==> config.mk <==
export PLATFORM = asap7
export DESIGN_NAME = regmux_merge2
export DESIGN_NICKNAME = d
export VERILOG_FILES = /design/src/rtl/regmux_merge2_pkg.sv /design/src/rtl/rsa_sync_fifo.sv /design/src/rtl/regmux_merge2.sv
export SDC_FILE = /design/constraint.sdc
export NUM_CORES = 1
export LEC_CHECK = 0
export ABC_CLOCK_PERIOD_IN_PS = 260
export BUFFER_PORTS_ARGS = -buffer_cell BUFx4_ASAP7_75t_R
export CORE_ASPECT_RATIO = 1.25
export CORE_MARGIN = 3
export CORE_UTILIZATION = 35
export CORNER = BC
export CTS_BUF_LIST = BUFx16f_ASAP7_75t_R
export DETAILED_ROUTE_END_ITERATION = 12
export PLACE_DENSITY = 0.54
export RECOVER_POWER = 50
export SLEW_MARGIN = 20
export SYNTH_ARGS = -nofsm -noshare
export SYNTH_HDL_FRONTEND = slang
export SYNTH_HIERARCHICAL = 1
export SYNTH_MINIMUM_KEEP_SIZE = 0
export SYNTH_SLANG_ARGS = --single-unit
export TNS_END_PERCENT = 1
==> constraint.sdc <==
# times in ps, capacitances in fF
create_clock -name clk -period 260 [get_ports clk]
set_clock_uncertainty 15 [all_clocks]
set_input_delay 39 -clock clk [delete_from_list [all_inputs] [get_ports clk]]
set_output_delay 39 -clock clk [all_outputs]
set_load 2 [all_outputs]
==> src/rtl/regmux_merge2_pkg.sv <==
// Shared constants and grant helper for the two-lane RSA merge.
// Lane indices, default widths and the round-robin pick.
package regmux_merge2_pkg;

  localparam int RSA_DW_DEF     = 16;
  localparam int FIFO_DEPTH_DEF = 4;

  localparam logic LANE0 = 1'b0;
  localparam logic LANE1 = 1'b1;

  typedef struct packed {
    logic vld;
    logic lane;
  } grant_t;

  // Round-robin pick: rr breaks the tie only when both lanes hold data.
  function automatic grant_t rr_pick(
    input logic ne0,
    input logic ne1,
    input logic rr
  );
    grant_t g;
    g = '{vld: 1'b0, lane: LANE0};
    unique case (1'b1)
      (ne0 && ne1):  g = '{vld: 1'b1, lane: rr};
      (ne0 && !ne1): g = '{vld: 1'b1, lane: LANE0};
      (!ne0 && ne1): g = '{vld: 1'b1, lane: LANE1};
      default:       g = '{vld: 1'b0, lane: LANE0};
    endcase
    return g;
  endfunction

endpackage

==> src/rtl/rsa_sync_fifo.sv <==
// Per-lane synchronous FIFO with show-ahead head word.
// Extra pointer MSB distinguishes full from empty.
module rsa_sync_fifo #(
  parameter int RSA_DW     = 16,
  parameter int FIFO_DEPTH = 4
) (
  input  logic              clk,
  input  logic              sys_rst,
  input  logic              flush,
  input  logic              wr_en,
  input  logic [RSA_DW-1:0] wr_data,
  input  logic              rd_en,
  output logic [RSA_DW-1:0] rd_data,
  output logic              full,
  output logic              empty
);

  localparam int AW = $clog2(FIFO_DEPTH);

  logic [RSA_DW-1:0] mem [FIFO_DEPTH];
  logic [AW:0]       wp;
  logic [AW:0]       rp;
  logic              do_wr;
  logic              do_rd;

  assign full  = (wp[AW] != rp[AW]) &&
                 (wp[AW-1:0] == rp[AW-1:0]);
  assign empty = (wp == rp);
  assign do_wr = wr_en && !full;
  assign do_rd = rd_en && !empty;

  assign rd_data = mem[rp[AW-1:0]];

  // Pointer update; reset and flush both empty the queue.
  always_ff @(posedge clk) begin
    if (sys_rst || flush) begin
      wp <= '0;
      rp <= '0;
    end else begin
      if (do_wr) wp <= wp + 1'b1;
      if (do_rd) rp <= rp + 1'b1;
    end
  end

  // Storage write; contents need no reset.
  always_ff @(posedge clk) begin
    if (do_wr) mem[wp[AW-1:0]] <= wr_data;
  end

endmodule

==> src/rtl/regmux_merge2.sv <==
// Merges two RSA lane streams into one registered output.
// Fixed-lane or round-robin grant, source lane tagged.
module regmux_merge2
  import regmux_merge2_pkg::*;
#(
  parameter int RSA_DW     = RSA_DW_DEF,
  parameter int FIFO_DEPTH = FIFO_DEPTH_DEF
) (
  input  logic              clk,
  input  logic              sys_rst,
  input  logic              en,
  input  logic              mode,
  input  logic              sel,
  input  logic [RSA_DW-1:0] din_0,
  input  logic              din_0_valid,
  output logic              din_0_ready,
  input  logic [RSA_DW-1:0] din_1,
  input  logic              din_1_valid,
  output logic              din_1_ready,
  output logic [RSA_DW-1:0] dout,
  output logic              dout_src,
  output logic              dout_valid,
  input  logic              dout_ready
);

  logic              flush;
  logic              live;
  logic              full0;
  logic              full1;
  logic              empty0;
  logic              empty1;
  logic [RSA_DW-1:0] head0;
  logic [RSA_DW-1:0] head1;
  logic              push0;
  logic              push1;
  logic              pop0;
  logic              pop1;
  logic              load_ok;
  logic              load;
  logic              rr;
  grant_t            gnt;

  assign flush = !en;
  assign live  = en && !sys_rst;

  assign din_0_ready = live && !full0;
  assign din_1_ready = live && !full1;

  assign push0 = din_0_valid && din_0_ready;
  assign push1 = din_1_valid && din_1_ready;

  assign load_ok = !dout_valid || dout_ready;
  assign load    = live && load_ok && gnt.vld;

  assign pop0 = load && (gnt.lane == LANE0);
  assign pop1 = load && (gnt.lane == LANE1);

  // Grant: fixed lane in mode 0, alternating in mode 1.
  always_comb begin
    gnt = '{vld: 1'b0, lane: LANE0};
    if (!mode) begin
      gnt.lane = sel;
      gnt.vld  = sel ? !empty1 : !empty0;
    end else begin
      gnt = rr_pick(!empty0, !empty1, rr);
    end
  end

  rsa_sync_fifo #(
    .RSA_DW     (RSA_DW),
    .FIFO_DEPTH (FIFO_DEPTH)
  ) u_fifo0 (
    .clk     (clk),
    .sys_rst (sys_rst),
    .flush   (flush),
    .wr_en   (push0),
    .wr_data (din_0),
    .rd_en   (pop0),
    .rd_data (head0),
    .full    (full0),
    .empty   (empty0)
  );

  rsa_sync_fifo #(
    .RSA_DW     (RSA_DW),
    .FIFO_DEPTH (FIFO_DEPTH)
  ) u_fifo1 (
    .clk     (clk),
    .sys_rst (sys_rst),
    .flush   (flush),
    .wr_en   (push1),
    .wr_data (din_1),
    .rd_en   (pop1),
    .rd_data (head1),
    .full    (full1),
    .empty   (empty1)
  );

  // Round-robin pointer points away from the lane just served.
  always_ff @(posedge clk) begin
    if (sys_rst || !en) begin
      rr <= LANE0;
    end else if (mode && load) begin
      rr <= ~gnt.lane;
    end
  end

  // Output register: load on grant, drop valid when drained.
  always_ff @(posedge clk) begin
    if (sys_rst || !en) begin
      dout       <= '0;
      dout_src   <= LANE0;
      dout_valid <= 1'b0;
    end else if (load_ok) begin
      if (gnt.vld) begin
        dout       <= (gnt.lane == LANE1) ? head1 : head0;
        dout_src   <= gnt.lane;
        dout_valid <= 1'b1;
      end else begin
        dout_valid <= 1'b0;
      end
    end
  end

endmodule

==> metrics.txt <==
status complete, no violations; die outline height 26.5 um; Net count, final 1,076; post-synth cell types 32; RSZ-0062 raised after global routing true; post-synthesis net count 976; peak supply drop 8.95 mV; synthesized instance count 936; GRT overflow 0; clock root buffer BUFx16f; vias in the first global route 7,623; Num Clock Sinks 163; DRT Pass-1 Iters 4; # diodes 0; Final min period 256 ps; DRT Wirelength 2.68 mm; register area share after synthesis 0.404; Tot Pwr 2.59 mW; power share of the combinational group 0.152; relative slew slack 0.612; setup violators final 0; total CTS buffers 17; leak pwr 95.3 nW; die area 594 um2; Syn. warnings 34; Slew @ Worst Pin 124 ps; Placer Congestion 0.534; std cell rows 75; port bufs 59; GRT Total Usage 0.0541; CORE AREA 331 um2; first-pass GRT wire length 4.12 mm; total number of vias 8,138; Avg Synthesized Cell Area 0.126 um2; H-tree levels 4; Crit path required time 284 ps; Detail Route Antenna Nets 0; Hold Slack 5.49 ps; pwr/cell area 18,800 nW/um2; Reg power frac 0.424; crit share post-route 0.985; internal power 1.95 mW; Slew Limit Fails 0; final hold vios 0; min-delay worst type in2reg; dpl cell area 128 um2; Starting Density 0.355; switching pwr 635 uW; FMAX 3910 MHz; Critical Path AT 280 ps; drc violations 0; IO Count 60; worst skew pair latency 51 ps; Synth Register Bits 163; Die W 22.4 um; Mapped Area 118 um2; CP Capture Type flop; critical path class reg2reg; sw frac 0.246; 1st-iter DRT viols 225; share of cells above drive strength 1 0.419; final instance area 137 um2; Final HPWL DP 1.86 mm; wire per inst 2.24 um; Crit Path Max Fanout 5; Clk pin slew, worst setup/hold paths 12 ps; Syn-to-layout area delta 16.8%; CTS tree done; largest net degree at the start of global routing 65; crit start category flop; routed vias/inst 6.80; Clk pwr share 0.424; max cap viols 0; Max Root-Sink Buffers 2
-- through the flow --
step | std cells | utilization | TNS [ps] | setup slack [ps]
6_report | 1197 | 0.415 | 0 | 4.02
2_1_floorplan | 936 | - | -174 | -23.9
4_1_cts | 1194 | 0.414 | 0 | 3.28
3_3_place_gp | 1132 | 0.385 | 0 | 0.979
5_1_grt | 1197 | 0.415 | -9.24 | -1.80
3_5_place_dp | 1132 | 0.385 | 0 | 0.916
-- power by group through the flow --
stage / clock network, mW / registers [mW] / logic [mW]
after CTS: 1.11 / 1.10 / 0.394
after floorplan: 0 / 1.12 / 0.311
after global routing: 1.14 / 1.10 / 0.411
after global placement: 0 / 1.13 / 0.381
after detailed placement: 0 / 1.12 / 0.381
final: 1.10 / 1.10 / 0.392
-- metal layers --
metal,share of wire,vias up,GRT usage,wire length (um)
M3,0.50,263,0.112,1340
M7,0,-,0,0
M4,0.058,55,0.0167,155
M1,-,3392,-,-
M6,0,0,0,0
M2,0.41,4428,0.117,1090
M5,0.033,0,0.0154,87
-- final cells by class --
| cell class | instances | area, um2 |
|---|---|---|
| timing repair buffer | 147 | 13.7 |
| clock inverter | 12 | 1.40 |
| tap | 150 | 4.37 |
| sequential | 163 | 47.6 |
| inverter | 133 | 5.85 |
| fill | 1692 | 194 |
| clock buffer | 18 | 5.77 |
| multi-input combinational | 574 | 58.8 |
-- sequential cells by signal, indices dropped and copies added (netlist names), named ones only --
register and flops:
u_fifo1/rp 3, u_fifo0/wp 3, dout 16, dout_valid 1, dout_src 1, u_fifo1/wp 3, u_fifo0/mem 64, rr 1
u_fifo1/mem 64, u_fifo0/rp 3
-- worst max-delay path, stage by stage, from the launching register on --
cell and delay (ps):
DFFHQNx1 45, XNOR2x2 30, AND3x1 14, OA21x2 14
OR3x1 27, OR4x1 27, INVx1 6, OA31x2 27
XNOR2x2 24, AND2x2 15
-- kinds of logic after synthesis --
kind of cell,Yosys count,synth area share
xor gates and xnor gates,16,0.0223
DFF,163,0.404
AOI/OAI and AO/OA,298,0.265
and+or+nand+nor,260,0.211
buffers and inverters,199,0.0972
-- Yosys cell counts --
cell type	instances	area [um2]
OA31x2	4	0.875
OR3x1	20	1.75
DFFHQNx1	163	47.5
BUFx6f	8	1.17
AND3x4	2	0.408
BUFx4f	1	0.117
AND2x2	10	0.875
NOR2x2	1	0.146
OR4x1	35	3.57
AO21x2	36	3.67
AND3x2	1	0.102
BUFx2	46	3.35
NAND2x1	100	8.75
OAI21x1	2	0.233
AOI21x1	6	0.700
NOR3x2	1	0.292
INVx1	131	5.73
AND4x1	64	6.53
OR3x2	4	0.408
AO21x1	62	5.42
AOI211x1	2	0.350
AND3x1	9	0.787
BUFx3	11	0.962
OA21x2	148	15.1
INVx2	2	0.117
XOR2x2	6	0.962
OA211x2	34	3.97
AO31x2	4	0.933
XNOR2x2	6	0.962
NAND3x1	2	0.321
XNOR2x1	4	0.700
NOR2x1	11	0.962
-- placed cells by master (no fill, tap or decap), types with 34 or more instances in the layout --
cell / netlist / layout
BUFx3: 11 / 48
OA21x2: 148 / 148
AND4x1: 64 / 64
NAND2x1: 100 / 100
AO21x2: 36 / 36
AO21x1: 62 / 62
DFFHQNx1: 163 / 160
OR4x1: 35 / 35
BUFx4: 0 / 59
INVx1: 131 / 132
OA211x2: 34 / 34
-- what timing repair did --
action,CTS,global route
gates resized for setup,0,1
endpoints found under the hold margin,32,0
setup buffers,0,3
endpoints found under the setup margin,0,9
hold buffers,32,0
-- final timing paths --
path,start,endpoint,slack [ps],cells after the start
max reg2reg,u_fifo0/wp[2],flop,4,9
max,u_fifo0/wp[2],flop,4,9
min,din_0[2],u_fifo0/mem[0][2],5,3
min reg2reg,u_fifo1/mem[1][9],u_fifo1/mem[1][9],22,1
Power figures use the tool's default switching activity.
